`config.mk`:
```
export PLATFORM = asap7
export DESIGN_NAME = seq_det_ctrl_flat
export DESIGN_NICKNAME = d
export VERILOG_FILES = /design/src/rtl/seq_det_ctrl_if.sv /design/src/rtl/seq_det_ctrl.sv /design/src/flat_wrapper.sv
export SDC_FILE = /design/constraint.sdc
export NUM_CORES = 1
export LEC_CHECK = 0
export ABC_AREA = 1
export BUFFER_PORTS_ARGS = -buffer_cell BUFx2_ASAP7_75t_R
export CAP_MARGIN = 20
export CORE_ASPECT_RATIO = 0.9
export CORE_UTILIZATION = 45
export CORNER = WC
export DETAILED_ROUTE_END_ITERATION = 7
export PLACE_DENSITY = 0.7
export SYNTH_ARGS = -nofsm -noshare
export SYNTH_HDL_FRONTEND = slang
export SYNTH_SLANG_ARGS = --single-unit
```
`constraint.sdc`:
```
# times in ps, capacitances in fF
create_clock -name clk -period 940 [get_ports clk]
set_input_delay 141 -clock clk [delete_from_list [all_inputs] [get_ports clk]]
set_output_delay 141 -clock clk [all_outputs]
set_load 1 [all_outputs]
```
`src/rtl/seq_det_ctrl_if.sv`:
```
// Stream bundle for the 1011 frame sequencer: word input (s_*) and per-frame result output (m_*).
// The sequencer attaches to the slave modport; the word source and result sink attach to master.
interface seq_det_ctrl_if #(
  parameter int DATA_W = 8,
  parameter int CNT_W  = 8
);
  logic              s_valid;
  logic              s_ready;
  logic [DATA_W-1:0] s_data;
  logic              s_last;
  logic              m_valid;
  logic              m_ready;
  logic [CNT_W-1:0]  m_count;
  logic              m_underrun;

  modport master (
    output s_valid, s_data, s_last, m_ready,
    input  s_ready, m_valid, m_count, m_underrun
  );

  modport slave (
    input  s_valid, s_data, s_last, m_ready,
    output s_ready, m_valid, m_count, m_underrun
  );
endinterface

```
`src/rtl/seq_det_ctrl.sv`:
```
// Frame sequencer for a bit-serial 1011 detector: serialises words MSB-first, clears the
// detector at frame start, counts hits and reports one result per frame.
module seq_det_ctrl #(
  parameter int DATA_W = 8,
  parameter int CNT_W  = 8
) (
  input  logic          clk,
  input  logic          rstn,
  seq_det_ctrl_if.slave bus,
  output logic          det_rstn,
  output logic          det_din,
  input  logic          det_dout,
  output logic          busy
);

  localparam int IDX_W = (DATA_W > 1) ? $clog2(DATA_W) : 1;
  localparam logic [IDX_W-1:0] IDX_MAX = IDX_W'(DATA_W - 1);
  localparam logic [CNT_W-1:0] CNT_MAX = '1;

  typedef enum logic [2:0] {IDLE, CLR, SHIFT, DRAIN, DONE, FLUSH} state_t;

  state_t            state, state_nxt;
  logic [DATA_W-1:0] cur, nxt;
  logic              cur_last, nxt_last, nxt_full, seen_last;
  logic [IDX_W-1:0]  idx;
  logic [CNT_W-1:0]  count;
  logic              underrun;
  logic              s_rdy, s_fire;

  // Input is refused while a last word is already held, so nothing past the frame end is consumed.
  assign s_rdy  = (state == IDLE) || (state == FLUSH) ||
                  ((state == SHIFT) && !nxt_full && !cur_last && !seen_last);
  assign s_fire = bus.s_valid && s_rdy;

  assign bus.s_ready    = s_rdy;
  assign bus.m_valid    = (state == DONE);
  assign bus.m_count    = count;
  assign bus.m_underrun = underrun;
  assign det_rstn       = rstn && (state != CLR);
  assign det_din        = (state == SHIFT) ? cur[idx] : 1'b0;
  assign busy           = (state != IDLE);

  always_ff @(posedge clk) begin
    if (!rstn) state <= IDLE;
    else       state <= state_nxt;
  end

  always_comb begin
    state_nxt = state;
    case (state)
      IDLE:  if (s_fire) state_nxt = CLR;
      CLR:   state_nxt = SHIFT;
      SHIFT: begin
        if (idx == '0) begin
          if (cur_last)                state_nxt = DRAIN;
          else if (nxt_full || s_fire) state_nxt = SHIFT;
          else                         state_nxt = DRAIN;
        end
      end
      DRAIN: state_nxt = DONE;
      DONE:  if (bus.m_ready) state_nxt = (underrun && !seen_last) ? FLUSH : IDLE;
      FLUSH: if (s_fire && bus.s_last) state_nxt = IDLE;
      default: state_nxt = IDLE;
    endcase
  end

  // At a word boundary the next word (buffered or arriving right now) is loaded so the bit stream has no gap.
  always_ff @(posedge clk) begin
    if (!rstn) begin
      cur       <= '0;
      nxt       <= '0;
      cur_last  <= 1'b0;
      nxt_last  <= 1'b0;
      nxt_full  <= 1'b0;
      seen_last <= 1'b0;
      idx       <= '0;
      count     <= '0;
      underrun  <= 1'b0;
    end else begin
      case (state)
        IDLE: begin
          if (s_fire) begin
            cur       <= bus.s_data;
            cur_last  <= bus.s_last;
            seen_last <= bus.s_last;
            nxt_full  <= 1'b0;
          end
        end
        CLR: begin
          count    <= '0;
          underrun <= 1'b0;
          idx      <= IDX_MAX;
        end
        SHIFT: begin
          if (idx == '0) begin
            idx <= IDX_MAX;
            if (!cur_last) begin
              if (nxt_full) begin
                cur      <= nxt;
                cur_last <= nxt_last;
                nxt_full <= 1'b0;
              end else if (s_fire) begin
                cur      <= bus.s_data;
                cur_last <= bus.s_last;
              end else begin
                underrun <= 1'b1;
              end
            end
          end else begin
            idx <= idx - 1'b1;
            if (s_fire) begin
              nxt      <= bus.s_data;
              nxt_last <= bus.s_last;
              nxt_full <= 1'b1;
            end
          end
          if (s_fire && bus.s_last) seen_last <= 1'b1;
        end
        default: ;
      endcase
      if (((state == SHIFT) || (state == DRAIN)) && det_dout && (count != CNT_MAX))
        count <= count + 1'b1;
    end
  end

endmodule

```
`src/flat_wrapper.sv`:
```
// flat-port wrapper written by rule: the top's interface ports become plain ports
module seq_det_ctrl_flat 
#(
  parameter int DATA_W = 8,
  parameter int CNT_W  = 8
)
  (clk, rstn, det_rstn, det_din, det_dout, busy, bus_s_valid, bus_s_data, bus_s_last, bus_m_ready, bus_s_ready, bus_m_valid, bus_m_count, bus_m_underrun);
  seq_det_ctrl_if #(.DATA_W(DATA_W), .CNT_W(CNT_W)) bus_i ();
  input  logic clk;
  input  logic rstn;
  output logic det_rstn;
  output logic det_din;
  input  logic det_dout;
  output logic busy;
  input wire logic [$bits(bus_i.s_valid)-1:0] bus_s_valid;
  input wire logic [$bits(bus_i.s_data)-1:0] bus_s_data;
  input wire logic [$bits(bus_i.s_last)-1:0] bus_s_last;
  input wire logic [$bits(bus_i.m_ready)-1:0] bus_m_ready;
  output wire logic [$bits(bus_i.s_ready)-1:0] bus_s_ready;
  output wire logic [$bits(bus_i.m_valid)-1:0] bus_m_valid;
  output wire logic [$bits(bus_i.m_count)-1:0] bus_m_count;
  output wire logic [$bits(bus_i.m_underrun)-1:0] bus_m_underrun;
  assign bus_i.s_valid = bus_s_valid;
  assign bus_i.s_data = bus_s_data;
  assign bus_i.s_last = bus_s_last;
  assign bus_i.m_ready = bus_m_ready;
  assign bus_s_ready = bus_i.s_ready;
  assign bus_m_valid = bus_i.m_valid;
  assign bus_m_count = bus_i.m_count;
  assign bus_m_underrun = bus_i.m_underrun;
  seq_det_ctrl #(.DATA_W(DATA_W), .CNT_W(CNT_W)) u_core (.clk(clk), .rstn(rstn), .bus(bus_i), .det_rstn(det_rstn), .det_din(det_din), .det_dout(det_dout), .busy(busy));
endmodule
```
`asap7_excerpts/config.mk`:
```
# Some lines of asap7/config.mk
# The design's config.mk overrides what is set with ?=.
export DONT_USE_CELLS          = *x1p*_ASAP7* *xp*_ASAP7*
export DONT_USE_CELLS          += SDF* ICG*
export MIN_ROUTING_LAYER       ?= M2
export MIN_CLK_ROUTING_LAYER   ?= M4
export MAX_ROUTING_LAYER       ?= M7
```
`asap7_excerpts/tech.lef`:
```
# Some lines of asap7/lef/asap7_tech_1x_201209.lef
LAYER M1
  TYPE ROUTING ;
  DIRECTION VERTICAL ;
  PITCH 0.036 ;
  WIDTH 0.018 ;
END M1
LAYER M2
  TYPE ROUTING ;
  DIRECTION HORIZONTAL ;
  WIDTH 0.018 ;
  PITCH 0.045 0.036 ;
END M2
LAYER M3
  TYPE ROUTING ;
  DIRECTION VERTICAL ;
  PITCH 0.036 ;
  WIDTH 0.018 ;
END M3
LAYER M4
  TYPE ROUTING ;
  DIRECTION HORIZONTAL ;
  PITCH 0.048 ;
  WIDTH 0.024 ;
END M4
LAYER M5
  TYPE ROUTING ;
  DIRECTION VERTICAL ;
  PITCH 0.048 ;
  WIDTH 0.024 ;
END M5
LAYER M6
  TYPE ROUTING ;
  DIRECTION HORIZONTAL ;
  PITCH 0.064 ;
  WIDTH 0.032 ;
END M6
LAYER M7
  TYPE ROUTING ;
  DIRECTION VERTICAL ;
  PITCH 0.064 ;
  WIDTH 0.032 ;
  TYPE ROUTING ;
  DIRECTION VERTICAL ;
END M7
# Some lines of asap7/lef/asap7sc7p5t_28_R_1x_220121a.lef
SITE asap7sc7p5t
  CLASS CORE ;
  SIZE 0.054 BY 0.270 ;
END asap7sc7p5t
```
`asap7_excerpts/setRC.tcl`:
```
# Some lines of asap7/setRC.tcl
# kohm/um and fF/um, for estimates until the routed wires are extracted.
set_layer_rc -layer M2 -resistance 4.62311E-02 -capacitance 1.84542E-01
set_layer_rc -layer M3 -resistance 3.63251E-02 -capacitance 1.53955E-01
set_layer_rc -layer M4 -resistance 2.03083E-02 -capacitance 1.89434E-01
set_layer_rc -layer M5 -resistance 1.93005E-02 -capacitance 1.71593E-01
set_layer_rc -layer M6 -resistance 1.18619E-02 -capacitance 1.76146E-01
set_layer_rc -layer M7 -resistance 1.25311E-02 -capacitance 1.47030E-01
set_wire_rc -signal -resistance 3.23151E-02 -capacitance 1.73323E-01
set_wire_rc -clock -resistance 5.13971E-02 -capacitance 1.44549E-01
```
`asap7_excerpts/cells.lib`:
```
/* An excerpt, not the whole library; the values are those that the flow read. Cells: for some kinds
   of gate, the type with the most instances after synthesis (run 1). Some cells of the worst setup
   path after layout (run 1) are included. Delay tables are given for some arcs of that path, cut to
   the rows and columns near its slews and loads. The other tables are samples, cut to their first
   index points. Units and nominal conditions, the same in each file, are given once. Everything
   else is left out. */
/* asap7/lib/NLDM/asap7sc7p5t_AO_RVT_SS_nldm_211120.lib.gz */
library (asap7sc7p5t_AO_RVT_SS_nldm_211120) {
  delay_model : table_lookup;
  capacitive_load_unit (1,ff);
  leakage_power_unit : "1pW";
  time_unit : "1ps";
  voltage_unit : "1V";
  nom_temperature : 100;
  nom_voltage : 0.63;
  operating_conditions (PVT_0P63V_100C) {
    process : 1;
    temperature : 100;
    voltage : 0.63;
  }
  cell (AOI21x1_ASAP7_75t_R) {
    area : 0.11664;
    leakage_power () {
      value : 1808.77;
    }
    pin (Y) {
      direction : output;
      function : "(!A1 * !B) + (!A2 * !B)";
      max_capacitance : 23.04;
    }
    pin (A1) {
      direction : input;
      capacitance : 1.02945;
    }
    pin (A2) {
      direction : input;
      capacitance : 0.885352;
    }
    pin (B) {
      direction : input;
      capacitance : 1.06635;
    }
  }
}
/* asap7/lib/NLDM/asap7sc7p5t_INVBUF_RVT_SS_nldm_220122.lib.gz */
library (asap7sc7p5t_INVBUF_RVT_SS_nldm_211120) {
  lu_table_template (delay_template_7x7_x1) {
    variable_1 : input_net_transition;
    variable_2 : total_output_net_capacitance;
  }
  cell (BUFx2_ASAP7_75t_R) {
    area : 0.0729;
    pin (Y) {
      direction : output;
      function : "A";
      max_capacitance : 92.16;
      timing () {
        related_pin : "A";
        timing_sense : positive_unate;
        timing_type : combinational;
        cell_fall (delay_template_7x7_x1) {
          index_1 ("10, 20");
          index_2 ("1.44, 2.88");
          values ( \
            "29.3422, 33.9744", \
            "32.9584, 37.607" \
          );
        }
      }
    }
    pin (A) {
      direction : input;
      capacitance : 0.5065;
    }
  }
  cell (INVx1_ASAP7_75t_R) {
    area : 0.04374;
    leakage_power () {
      value : 707.158;
    }
    pin (Y) {
      direction : output;
      function : "!A";
      max_capacitance : 46.08;
      timing () {
        related_pin : "A";
        timing_sense : negative_unate;
        timing_type : combinational;
        cell_fall (delay_template_7x7_x1) {
          index_1 ("40, 80, 160");
          index_2 ("1.44, 2.88");
          values ( \
            "23.5335, 31.9242", \
            "32.2549, 44.0278", \
            "43.8698, 60.0924" \
          );
        }
      }
    }
    pin (A) {
      direction : input;
      capacitance : 0.578766;
    }
  }
}
/* asap7/lib/NLDM/asap7sc7p5t_SEQ_RVT_SS_nldm_220123.lib */
library (asap7sc7p5t_SEQ_RVT_SS_nldm_220123) {
  power_lut_template (passive_power_template_7x1) {
    variable_1 : input_transition_time;
  }
  cell (DFFHQNx1_ASAP7_75t_R) {
    area : 0.2916;
    leakage_power () {
      value : 3148.24;
    }
    pin (QN) {
      direction : output;
      function : "IQN";
      max_capacitance : 46.08;
    }
    pin (CLK) {
      direction : input;
      capacitance : 0.446638;
      internal_power () {
        when : "(!D * !QN)";
        fall_power (passive_power_template_7x1) {
          index_1 ("5, 10, 20");
          values ( \
            "0.451302, 0.449199, 0.445102" \
          );
        }
      }
    }
    pin (D) {
      direction : input;
      capacitance : 0.524726;
    }
    ff (IQN,IQNN) {
      clocked_on : "CLK";
      next_state : "!D";
    }
  }
}
/* asap7/lib/NLDM/asap7sc7p5t_SIMPLE_RVT_SS_nldm_211120.lib.gz */
library (asap7sc7p5t_SIMPLE_RVT_SS_nldm_211120) {
  lu_table_template (delay_template_7x7_x1) {
    variable_1 : input_net_transition;
    variable_2 : total_output_net_capacitance;
  }
  cell (AND2x2_ASAP7_75t_R) {
    area : 0.08748;
    pin (Y) {
      direction : output;
      function : "(A * B)";
      max_capacitance : 92.16;
      timing () {
        related_pin : "B";
        timing_sense : positive_unate;
        timing_type : combinational;
        cell_fall (delay_template_7x7_x1) {
          index_1 ("40, 80, 160");
          index_2 ("1.44, 2.88");
          values ( \
            "40.9098, 45.5245", \
            "52.0512, 57.0897", \
            "67.3305, 72.7524" \
          );
        }
      }
    }
    pin (A) {
      direction : input;
      capacitance : 0.447496;
    }
    pin (B) {
      direction : input;
      capacitance : 0.490388;
    }
  }
  cell (OR3x1_ASAP7_75t_R) {
    area : 0.08748;
    pin (Y) {
      direction : output;
      function : "(A) + (B) + (C)";
      max_capacitance : 46.08;
      timing () {
        related_pin : "B";
        timing_sense : positive_unate;
        timing_type : combinational;
        cell_fall (delay_template_7x7_x1) {
          index_1 ("40, 80");
          index_2 ("11.52, 23.04");
          values ( \
            "108.62, 164.55", \
            "116.881, 172.776" \
          );
        }
      }
    }
    pin (A) {
      direction : input;
      capacitance : 0.549179;
    }
    pin (B) {
      direction : input;
      capacitance : 0.510903;
    }
    pin (C) {
      direction : input;
      capacitance : 0.511424;
    }
  }
}
```
# Word-level counts from Yosys, hierarchy flattened
# Cells that the tools add are included.
dict set report word_totals {
  ff_bits 35
  latch_bits 0
  ram_bits 0
  rom_bits 0
  in_bits 14
  out_inout_bits 14
  elab_cells 98
  mem_count 0
}
dict set report op_classes {
  add_sub_neg 2
  n_mul 0
  div 0
  n_lt_le_gt_ge 1
  eq_ne 17
  shift 0
  mux 38
  n_bitwise 1
  n_reduce_logical 29
}
# operator count
set ops {}
lappend ops {{8-bit 2-to-1 mux} 6}
lappend ops {{3-bit 2-to-1 mux} 7}
lappend ops {{3-bit one-hot mux with 6 select lines} 1}
lappend ops {{1-bit 2-to-1 mux} 17}
lappend ops {{8-bit one-hot mux with 2 select lines} 1}
lappend ops {{2-bit != test, second input constant} 7}
lappend ops {{3-bit AND reduction} 4}
lappend ops {{1-bit logical AND} 9}
lappend ops {{8-bit by 1-bit adder with 8-bit output, second input constant} 1}
lappend ops {{8-bit != test, second input constant} 1}
lappend ops {{1-bit one-hot mux with 2 select lines} 4}
lappend ops {{4-bit AND reduction} 2}
lappend ops {{3-bit by 2-bit == test with 1-bit output, second input constant} 2}
lappend ops {{3-bit == test, second input constant} 2}
lappend ops {{3-bit zero test} 2}
lappend ops {{3-bit one-hot mux with 2 select lines} 1}
lappend ops {{2-bit nonzero test} 3}
lappend ops {{5-bit AND reduction} 1}
lappend ops {{1-bit logical OR} 4}
lappend ops {{3-bit by 4-bit < comparator with 1-bit output, second input constant} 1}
lappend ops {{1-bit binary-select mux with 3-bit select} 1}
lappend ops {{3-bit by 1-bit == test with 1-bit output, second input constant} 1}
lappend ops {{1-bit zero test} 3}
lappend ops {{3-bit by 1-bit != test with 1-bit output, second input constant} 1}
lappend ops {{6 further kinds} 6}

# Depth between registers and ports, before layout
# Gate-level depths: netlist (run 1).
dict set report depth {
  depth_word 11
  mapped_depth 10
  ltp_nobuf 8
}

# Worst setup path before layout (run 1)
# Ideal clock, no wire load.
dict set report synth_timing {
  path_type {reg2reg}
  from {register u_core.state[0]}
  to {register u_core.nxt[0]}
  setup_time_ps 29.9
  t_arrival_ps 410.6
  t_required_ps 910.1
  path_slack_ps 499.5
  path_stages_with_launch 10
  n_path_buf 1
  synth_period_minus_slack_ps 440.5
  path_cell_list {DFFHQNx1 > NAND2x2 > NOR2x2 > INVx5 > NAND2x2 > OAI21x1 > NOR2x2 > BUFx6f > AO21x1 > AOI21x1}
}
dict set report synth_via {
  elab_chain_cells 7
  word_cells_on_any_way 10
  classes_between {2 x eq/ne; 8 x reduce/logical}
}
# item line_no
set synth_rtl {}
lappend synth_rtl {{start, declared} seq_det_ctrl.sv:22} ;# state_t state, state_nxt;
lappend synth_rtl {{start signal, assigned} seq_det_ctrl.sv:45} ;# else state <= state_nxt;
lappend synth_rtl {{3-bit by 2-bit == test with 1-bit output} {seq_det_ctrl.sv:32, seq_det_ctrl.sv:80}}
lappend synth_rtl {{1-bit logical AND (3 in a row)} seq_det_ctrl.sv:32} ;# ((state == SHIFT) && !nxt_full && !cur_last && !seen_last);
lappend synth_rtl {{1-bit logical OR} seq_det_ctrl.sv:31} ;# assign s_rdy = (state == IDLE) || (state == FLUSH) ||
lappend synth_rtl {{1-bit logical AND} seq_det_ctrl.sv:33} ;# assign s_fire = bus.s_valid && s_rdy;
lappend synth_rtl {{3-bit AND reduction (no source line) *} --}
lappend synth_rtl {{end signal, assigned} seq_det_ctrl.sv:112} ;# nxt <= bus.s_data;
lappend synth_rtl {{end, declared} seq_det_ctrl.sv:23} ;# logic [DATA_W-1:0] cur, nxt;
# Every way passes the cells marked *; elsewhere a longest branch is shown, timed or not.
# A chain may end at the register's enable or synchronous reset.

# Final worst setup path (run 1)
dict set report layout_timing {
  from {register u_core.state[2]}
  to {output port det_rstn}
}
dict set report layout_via {
  elab_chain_cells 2
}
# item line_no
set layout_rtl {}
lappend layout_rtl {{3-bit by 1-bit != test with 1-bit output} seq_det_ctrl.sv:39} ;# assign det_rstn = rstn && (state != CLR);
lappend layout_rtl {{1-bit logical AND} seq_det_ctrl.sv:39}
lappend layout_rtl {{end, declared} flat_wrapper.sv:11} ;# output logic det_rstn;
# Every way passes these cells.

# Cells and area after synthesis (run 1), for the excerpt's cell types
# cell_type count total_area_um2
set synth_cells_by_type {}
lappend synth_cells_by_type {INVx1 47 2.056}
lappend synth_cells_by_type {DFFHQNx1 35 10.206}
lappend synth_cells_by_type {AOI21x1 32 3.732}
lappend synth_cells_by_type {OR3x1 19 1.662}
lappend synth_cells_by_type {AND2x2 7 0.612}
lappend synth_cells_by_type {BUFx2 5 0.364}
lappend synth_cells_by_type {{types not in the excerpt (22)} 129 14.186}
lappend synth_cells_by_type {total 274 32.820}

# Worst setup path after layout (run 1), arc by arc
# Loads are pin plus wire capacitance. Wire resistance can move a delay away from a plain table lookup.
dict set report layout_path_start {
  path_type {reg2out}
  launch_clk_at_ps 77.8
}
# cell_type arc edge_in_out input_wire_delay_ps input_slew_ps load_cap_fF cell_delay_ps t_out_ps
set layout_arcs {}
lappend layout_arcs {DFFHQNx1 {CLK to QN} {rise to rise} 0.0 53.5 7.28 135.6 213.4}
lappend layout_arcs {INVx1 {A to Y} {rise to fall} 0.7 121.6 1.78 41.6 255.6}
lappend layout_arcs {OR3x1 {B to Y} {fall to fall} 0.1 46.2 11.85 110.2 365.9}
lappend layout_arcs {AND2x2 {B to Y} {fall to fall} 0.3 135.1 1.16 61.6 427.8}
lappend layout_arcs {BUFx2 {A to Y} {fall to fall} 0.0 18.9 1.13 31.5 459.4}
dict set report layout_path_end {
  t_arrival_ps 459.4
  t_required_ps 799.0
  path_slack_ps 339.6
}

==> results of run 1 <==
-- power by group through the flow --
stage	combinational (W)	clock [W]	sequential (W)
final	0.0000786	0.0000207	0.0000542
after detailed placement	0.0000787	0	0.0000560
after global placement	0.0000786	0	0.0000560
after floorplan	0.0000735	0	0.0000539
after global routing	0.0000828	0.0000221	0.0000549
after CTS	0.0000788	0.0000210	0.0000543
-- area by class of cell --
type	count	area, um2	area share (%)
clock buffers	7	0.685	1.90
flip-flops and latches	35	10.2	28.3
well taps	58	1.69	4.70
inverters	53	2.49	6.92
repair buffers	27	1.97	5.47
multi-input cells	175	19.0	52.7
-- per-stage QoR --
step / cell area, um2 / hold WS, ps
CTS: 36.0 / 79.0
detailed placement: 35.3 / 79.1
global route: 36.0 / 81.3
global placement: 35.3 / 77.7
floorplan: 32.8 / 74.8
finish: 36.0 / 78.1
-- synth_stat cells (all sizes together) --
cell,n
OR4,2
OA21,10
NAND2,26
OR3,19
BUF,11
NOR2,12
OA211,1
NOR3,2
OAI21,21
AND2,8
NAND3,12
INV,53
AOI21,32
AO21,21
AND3,5
XOR2,2
AOI211,2
DFFHQN,35
-- registers in the layout, indices dropped and copies added (netlist names) --
signal                 count
u_core.nxt_full            1
u_core.seen_last           1
u_core.cur_last            1
u_core.bus.m_underrun      1
u_core.nxt                 8
u_core.bus.m_count         8
u_core.idx                 3
u_core.cur                 8
u_core.nxt_last            1
u_core.state               3
-- placed cells by master, fill, tap and decap left out, types with 10 or more instances in the layout --
cell type / netlist / layout
NAND2x1: 24 / 24
INVx1: 47 / 47
OR3x1: 19 / 19
AOI21x1: 32 / 32
BUFx2: 5 / 32
NAND3x1: 10 / 10
AO21x1: 20 / 20
DFFHQNx1: 35 / 35
NOR2x1: 10 / 10
OA21x2: 10 / 10
OAI21x1: 21 / 21
-- metal layers --
layer | global-route usage (%) | up-vias | part of all wire (%)
M5 | 2.47 | 0 | 4.4
M3 | 11.2 | 89 | 45
M6 | 0 | 0 | 0
M1 | - | 932 | -
M4 | 1.91 | 20 | 8.1
M2 | 15.3 | 1127 | 42
M7 | 0 | - | 0
-- worst min-delay path by stage --
stage               slack [ps]                         end                       start  depth (start not counted)
floorplan                   75  u_core.nxt[1]$_SDFFE_PN0P_  u_core.nxt[1]$_SDFFE_PN0P_                          1
global route                81  u_core.nxt[2]$_SDFFE_PN0P_  u_core.nxt[2]$_SDFFE_PN0P_                          1
detailed placement          79  u_core.nxt[2]$_SDFFE_PN0P_  u_core.nxt[2]$_SDFFE_PN0P_                          1
finish                      78  u_core.nxt[2]$_SDFFE_PN0P_  u_core.nxt[2]$_SDFFE_PN0P_                          1
global placement            78  u_core.nxt[3]$_SDFFE_PN0P_  u_core.nxt[3]$_SDFFE_PN0P_                          1
CTS                         79  u_core.nxt[2]$_SDFFE_PN0P_  u_core.nxt[2]$_SDFFE_PN0P_                          1
-- cell families (layout without fill, tap and decap cells) --
family / Yosys count / after routing
simple gates: 86 / 86
xor+xnor: 2 / 2
flops: 35 / 35
buf+inv: 64 / 87
compound gates: 87 / 87
==> flow_metrics.tcl, run 1 <==
set metrics [dict create \
    power_leakage_nw 411 \
    relSlewSlack_pct 24.8 \
    synthAdderAreaFrac_pct 0 \
    setup_ws_ps 340 \
    p_seq_share_pct 35.3 \
    pin_count 28 \
    synth_compound_area_share_pct 29.0 \
    cp_slowest_cell "DFFHQNx1" \
    r2r.worst_path.cells 7 \
    dr.pass1.iters 2 \
    cts-buffers-inserted 5 \
    antenna_left 0 \
    dpl.hpwl_um 424 \
    grt-ovfl-total 0 \
    ctsHoldBuffers 0 \
    via_count 2168 \
    via_per_inst 6.11 \
    nFillCells 382 \
    htree_levels 2 \
    status "finished, final reports clean" \
    synth_cell_types 28 \
    fin_worst_skew_ps 8.58 \
    grt_max_degree 29 \
    ys_top_cells_by_area "DFFHQNx1 31%, AOI21x1 11%, OAI21x1 7.5%" \
    fin_crit_sh_pct 63.9 \
    initial_core_util_pct 46.8 \
    clockRootBuffer "BUFx2" \
    synth_top_area_share_pct 31.1 \
    layout_min_cycle_time_ps 600 \
    rows 29 \
    grt_pass1_wl_um 906 \
    cp_num_cells 4 \
    io_buffer_count 27 \
    worstMarginPinSlew_ps 241 \
    fp.dieW_um 11.0 \
    drtIter0Drc 72 \
    cts_sinks 35 \
    switching_power_w 0.0000677 \
    criticalPathCategory "reg -> out" \
    tns_ps 0 \
    critPathBufInv 2 \
    p_int_w 0.0000854 \
    arrival_ps 459 \
    drcViolationCount 0 \
    clock_latency_ps 78 \
    wl_um 540 \
    crit_chain "INVx1, OR3x1, AND2x2, BUFx2" \
    critPathTopFamily "simple AND/OR/NAND/NOR gates" \
    diodes 0 \
    dp_cells 348 \
    coreArea_um2 70.2 \
    dr_wl_m3_um 244 \
    final_nets 311 \
    utilization_pct 51.3 \
    hold_viol_final 0 \
    synth_comb_area_leader "compound AO/OA/AOI/OAI gates" \
    gp_congestion 0.530 \
    synth-xor-area-share_pct 0.977 \
    p_sw_share_pct 44.1 \
    hp-class "reg -> reg" \
    ys.warnings.count 1 \
    path_clk_slew_ps 54 \
    finalPower_w 0.000153 \
    fin_cells 355 \
    cp-end-kind "output pin" \
    ys_seq_area_share_pct 31.1 \
    yosysTopAreaCell "DFFHQNx1" \
    max_freq_mhz 1670 \
    drive_above_1_share_pct 22.9 \
    wl_per_cell_um 1.52 \
    powerDensity_nw_per_um2 4260 \
    synthToLayoutAreaGrowth_pct 9.73 \
    grt_usage_pct 6.29 \
    cp_max_fo 10 \
    avgSynthCellArea_um2 0.120 \
    synth_fp_nets 288 \
    comb_power_share_pct 51.2 \
    dp_slack_ps 368 \
    clock_power_share_pct 13.5 \
    reg2reg_slack_ps 349 \
    setup_viol_count_final 0 \
    syn_inst 274 \
    max-clock-path-buffers 2 \
    synth_simple_gate_area_share_pct 27.8 \
    drv_slew 0 \
    crit_path_start "u_core.state[2]$_SDFFE_PN0P_" \
    post_cts_resized 0 \
    crit_required_ps 799 \
    syn_area_um2 32.8 \
    m2_length_um 226 \
    grt_pass1_vias 2050 \
    timing.rr.end "u_core.nxt_full$_SDFFE_PN0P_" \
    cap_violations 0 \
    die-area_um2 111 \
    cts_tree "done" \
    cts_setup_buffers 0 \
    worstSetupStartpointType "register" \
    cpPeakStageDelay_ps 136 \
    wl_m4_um 44 \
    vdd.ir_drop.worst_v 0.00124 \
    die_h_um 10.1 \
    ys_seq_elements 35 \
    rsz0062_at_grt "no" \
    reg2reg_from "u_core.state[1]$_SDFFE_PN0P_" \
    crit_end "det_rstn" \
]
(Power assumes the default switching activity.)
==> run 2: changes to the inputs <==
==> constraint.sdc (replaced) <==
# times in ps, capacitances in fF
create_clock -name clk -period 570 [get_ports clk]
set_input_delay 85.5 -clock clk [delete_from_list [all_inputs] [get_ports clk]]
set_output_delay 85.5 -clock clk [all_outputs]
set_load 1 [all_outputs]
==> flow_metrics.tcl, run 2 (same netlist as run 1, synthesis figures left out) <==
set metrics [dict create \
    status "finished, final reports clean" \
    via_per_inst 6.29 \
    htree_levels 2 \
    tns_ps 0 \
    grt_pass1_wl_um 915 \
    grt_usage_pct 6.30 \
    fin_worst_skew_ps 8.31 \
    fp.dieW_um 11.0 \
    final_common_cell "INVx1" \
    crit_required_ps 485 \
    finish.instance_area_um2 36.7 \
    hp-class "in -> reg" \
    worstSetupStartpointType "register" \
    r2r.worst_path.cells 7 \
    synthToLayoutAreaGrowth_pct 11.7 \
    setup_viol_count_final 0 \
    postPlaceCellArea_um2 35.7 \
    wl_um 546 \
    arrival_ps 442 \
    rows 29 \
    cts_sinks 35 \
    path_clk_slew_ps 55 \
    diodes 0 \
    clock_latency_ps 81 \
    max_freq_mhz 1900 \
    vdd.ir_drop.worst_v 0.00248 \
    coreArea_um2 70.2 \
    grt_max_degree 29 \
    finalPower_w 0.000267 \
    die_h_um 10.1 \
    drcViolationCount 0 \
    dpl.hpwl_um 414 \
    antenna_left 0 \
    layout_min_cycle_time_ps 527 \
    via_count 2264 \
    cts-buffers-inserted 5 \
    max-clock-path-buffers 2 \
    min_path_cells 2 \
    drv_slew 0 \
    rsz0062_at_grt "no" \
    clockRootBuffer "BUFx2" \
    cap_violations 0 \
    worstMarginPinSlew_ps 217 \
    power_leakage_nw 425 \
    wl_per_cell_um 1.52 \
    cts_tree "done" \
    gp_congestion 0.548 \
    drive_above_1_share_pct 24.8 \
    relSlewSlack_pct 32.1 \
    io_buffer_count 27 \
    criticalPathCategory "reg -> out" \
    powerDensity_nw_per_um2 7290 \
    die-area_um2 111 \
    cp_max_fo 16 \
    utilization_pct 52.2 \
    nFillCells 407 \
    grt_pass1_vias 2107 \
    drtIter0Drc 49 \
    hold_viol_final 0 \
    multi_input_area_um2 19.0 \
    fin_crit_sh_pct 92.5 \
    pin_count 28 \
    cp-end-kind "output pin" \
    final_cell_mix "47 x INVx1, 36 x BUFx2, 33 x DFFHQNx1" \
    initial_core_util_pct 46.8 \
    grt-ovfl-total 0 \
    seq_area_um2 10.2 \
    final_nets 315 \
    dr.pass1.iters 3 \
]
-- run 2: per-stage QoR --
step	worst slack, ps	hold slack [ps]	cells
2_1_floorplan	129	74.8	274
3_3_place_gp	86.6	76.4	353
3_5_place_dp	82.6	77.4	353
4_1_cts	4.66	48.1	361
5_1_grt	20.8	44.4	360
6_report	42.5	49.5	360
-- run 2: layout make-up --
class                           count  share of cell area, %
Multi-Input combinational cell    175                   51.7
Timing Repair Buffer               31                   6.16
Clock buffer                        7                   2.50
Sequential cell                    35                   27.9
Inverter                           53                   6.80
Tap cell                           58                   4.61
Clock inverter                      1                  0.278
-- run 2: worst paths after layout --
| kind | start | end | slack, ps |
|---|---|---|---|
| max | u_core.state[1]$_SDFFE_PN0P_ | bus_s_ready | 43 |
| min | rstn | u_core.idx[2]$_SDFFE_PN0P_ | 50 |
| max reg2reg | u_core.state[1]$_SDFFE_PN0P_ | u_core.cur[7]$_SDFFE_PN0P_ | 60 |
| min reg2reg | u_core.nxt[1]$_SDFFE_PN0P_ | u_core.nxt[1]$_SDFFE_PN0P_ | 76 |
-- run 2: metal layers --
| layer | global-route usage [%] | wire (um) |
|---|---|---|
| M2 | 15.2 | 254 |
| M3 | 11.3 | 238 |
| M4 | 1.76 | 28 |
| M5 | 2.51 | 25 |
| M6 | 0 | 0 |
| M7 | 0 | 0 |
-- run 2: timing repair --
| item | CTS | global route |
|---|---|---|
| setup endpoints to repair | 1 | 1 |
| hold buffers | 0 | 0 |
| setup buffers | 0 | 0 |
| resized for setup | 1 | 1 |
-- run 2: report_power, final --
group           total, W  leakage, nW  switching (W)  internal (W)
sequential     0.0000898         91.6      0.0000134     0.0000763
combinational   0.000132          315      0.0000808     0.0000507
clock          0.0000456         18.3      0.0000213     0.0000242
total           0.000267          425       0.000116      0.000151
-- run 2: critical path, stage by stage (launching register included) --
cell and delay [ps]:
DFFHQNx2 121, INVx5 33, NAND3x2 64, INVx1 52, NAND2x1 35, OAI21x1 20, BUFx2 32
==> run 3: changes to the inputs <==
==> constraint.sdc (replaced) <==
# times in ps, capacitances in fF
create_clock -name clk -period 590 [get_ports clk]
set_input_delay 88.5 -clock clk [delete_from_list [all_inputs] [get_ports clk]]
set_output_delay 88.5 -clock clk [all_outputs]
set_load 1 [all_outputs]
==> flow_metrics.tcl, run 3 (same netlist as run 1, synthesis figures left out) <==
set metrics [dict create \
    dpl.hpwl_um 422 \
    criticalPathCategory "reg -> out" \
    grt_usage_pct 6.51 \
    cts-buffers-inserted 5 \
    max-clock-path-buffers 2 \
    cts_sinks 35 \
    die-area_um2 111 \
    reg2reg_from "u_core.state[1]$_SDFFE_PN0P_" \
    max_freq_mhz 1800 \
    final_nets 313 \
    cpPeakStageDelay_ps 132 \
    post_cts_resized 0 \
    final_cell_mix "47 x INVx1, 35 x DFFHQNx1, 34 x BUFx2" \
    final_common_cell "INVx1" \
    grt_max_degree 29 \
    cts_setup_buffers 0 \
    finalPower_w 0.000257 \
    diodes 0 \
    cp_num_cells 6 \
    rsz0062_at_grt "no" \
    via_per_inst 6.27 \
    drive_above_1_share_pct 23.7 \
    r2r.worst_path.cells 7 \
    setup_ws_ps 34.2 \
    cap_violations 0 \
    crit_chain "INVx5, NAND3x2, INVx1, NAND2x1, OAI21x1, BUFx2" \
    gp_congestion 0.527 \
    fin_worst_skew_ps 10.2 \
    arrival_ps 467 \
    drcViolationCount 0 \
    critPathTopFamily "flip-flops" \
    fin_crit_sh_pct 94.2 \
    antenna_left 0 \
    synthToLayoutAreaGrowth_pct 11.2 \
    status "finished, final reports clean" \
    path_clk_slew_ps 58 \
    pin_count 28 \
    drtIter0Drc 65 \
    wl_per_cell_um 1.57 \
    cp_max_fo 16 \
    dp_slack_ps 76.0 \
    crit_end "bus_s_ready" \
    utilization_pct 52.0 \
    worstSetupStartpointType "register" \
    rows 29 \
    reg2reg_slack_ps 59 \
    vdd.ir_drop.worst_v 0.00272 \
    grt_pass1_wl_um 944 \
    coreArea_um2 70.2 \
    critPathBufInv 3 \
    powerDensity_nw_per_um2 7040 \
    clock_latency_ps 81 \
    htree_levels 2 \
    relSlewSlack_pct 32.5 \
    layout_min_cycle_time_ps 556 \
    drv_slew 0 \
    cp_slowest_cell "DFFHQNx1" \
    wl_um 562 \
    cts_tree "done" \
    grt-ovfl-total 0 \
    hold_viol_final 0 \
    setup_viol_count_final 0 \
    clockRootBuffer "BUFx2" \
    grt_pass1_vias 2113 \
    cp-end-kind "output pin" \
    worstMarginPinSlew_ps 216 \
    dr.pass1.iters 4 \
    tns_ps 0 \
    via_count 2244 \
    io_buffer_count 27 \
    crit_required_ps 501 \
    initial_core_util_pct 46.8 \
    fp.dieW_um 11.0 \
    crit_path_start "u_core.state[1]$_SDFFE_PN0P_" \
    ctsHoldBuffers 0 \
    timing.rr.end "u_core.cur[5]$_SDFFE_PN0P_" \
    hp-class "in -> reg" \
    power_leakage_nw 421 \
    die_h_um 10.1 \
]
run 3: metal layers:
metal / wire (um) / vias up / GRT usage (%)
M7: 0 / - / 0
M4: 36 / 23 / 1.62
M6: 0 / 0 / 0
M3: 251 / 97 / 12.1
M5: 26 / 0 / 2.70
M1: - / 937 / -
M2: 247 / 1187 / 15.4
run 3: cell type report:
type	count	area [um2]
sequential	35	10.2
tap	58	1.69
inverter	53	2.49
clock inverter	1	0.102
fill	395	33.7
multi-input combinational	175	19.0
timing repair buffer	29	2.11
clock buffer	7	0.919
run 3: worst min path at each step:
stage / to / cells after the start / startpoint
2_1_floorplan: u_core.nxt[1]$_SDFFE_PN0P_ / 1 / u_core.nxt[1]$_SDFFE_PN0P_
3_3_place_gp: u_core.nxt[3]$_SDFFE_PN0P_ / 1 / u_core.nxt[3]$_SDFFE_PN0P_
3_5_place_dp: u_core.nxt[4]$_SDFFE_PN0P_ / 1 / u_core.nxt[4]$_SDFFE_PN0P_
4_1_cts: u_core.idx[2]$_SDFFE_PN0P_ / 2 / rstn
5_1_grt: u_core.idx[2]$_SDFFE_PN0P_ / 2 / rstn
6_report: u_core.idx[2]$_SDFFE_PN0P_ / 2 / rstn
run 3: stage by stage:
step	hold slack, ps	std cells	cell area (um2)
2_1_floorplan	74.8	274	32.8
3_3_place_gp	76.6	350	35.5
3_5_place_dp	77.4	350	35.5
4_1_cts	50.5	358	36.5
5_1_grt	50.0	358	36.5
6_report	53.3	358	36.5
run 3: report_power, final:
part	internal, W	leakage (nW)	total (W)	switching (W)
registers	0.0000733	90.6	0.0000865	0.0000131
logic	0.0000485	312	0.000126	0.0000774
clock network	0.0000234	18.3	0.0000442	0.0000208
total	0.000145	421	0.000257	0.000111
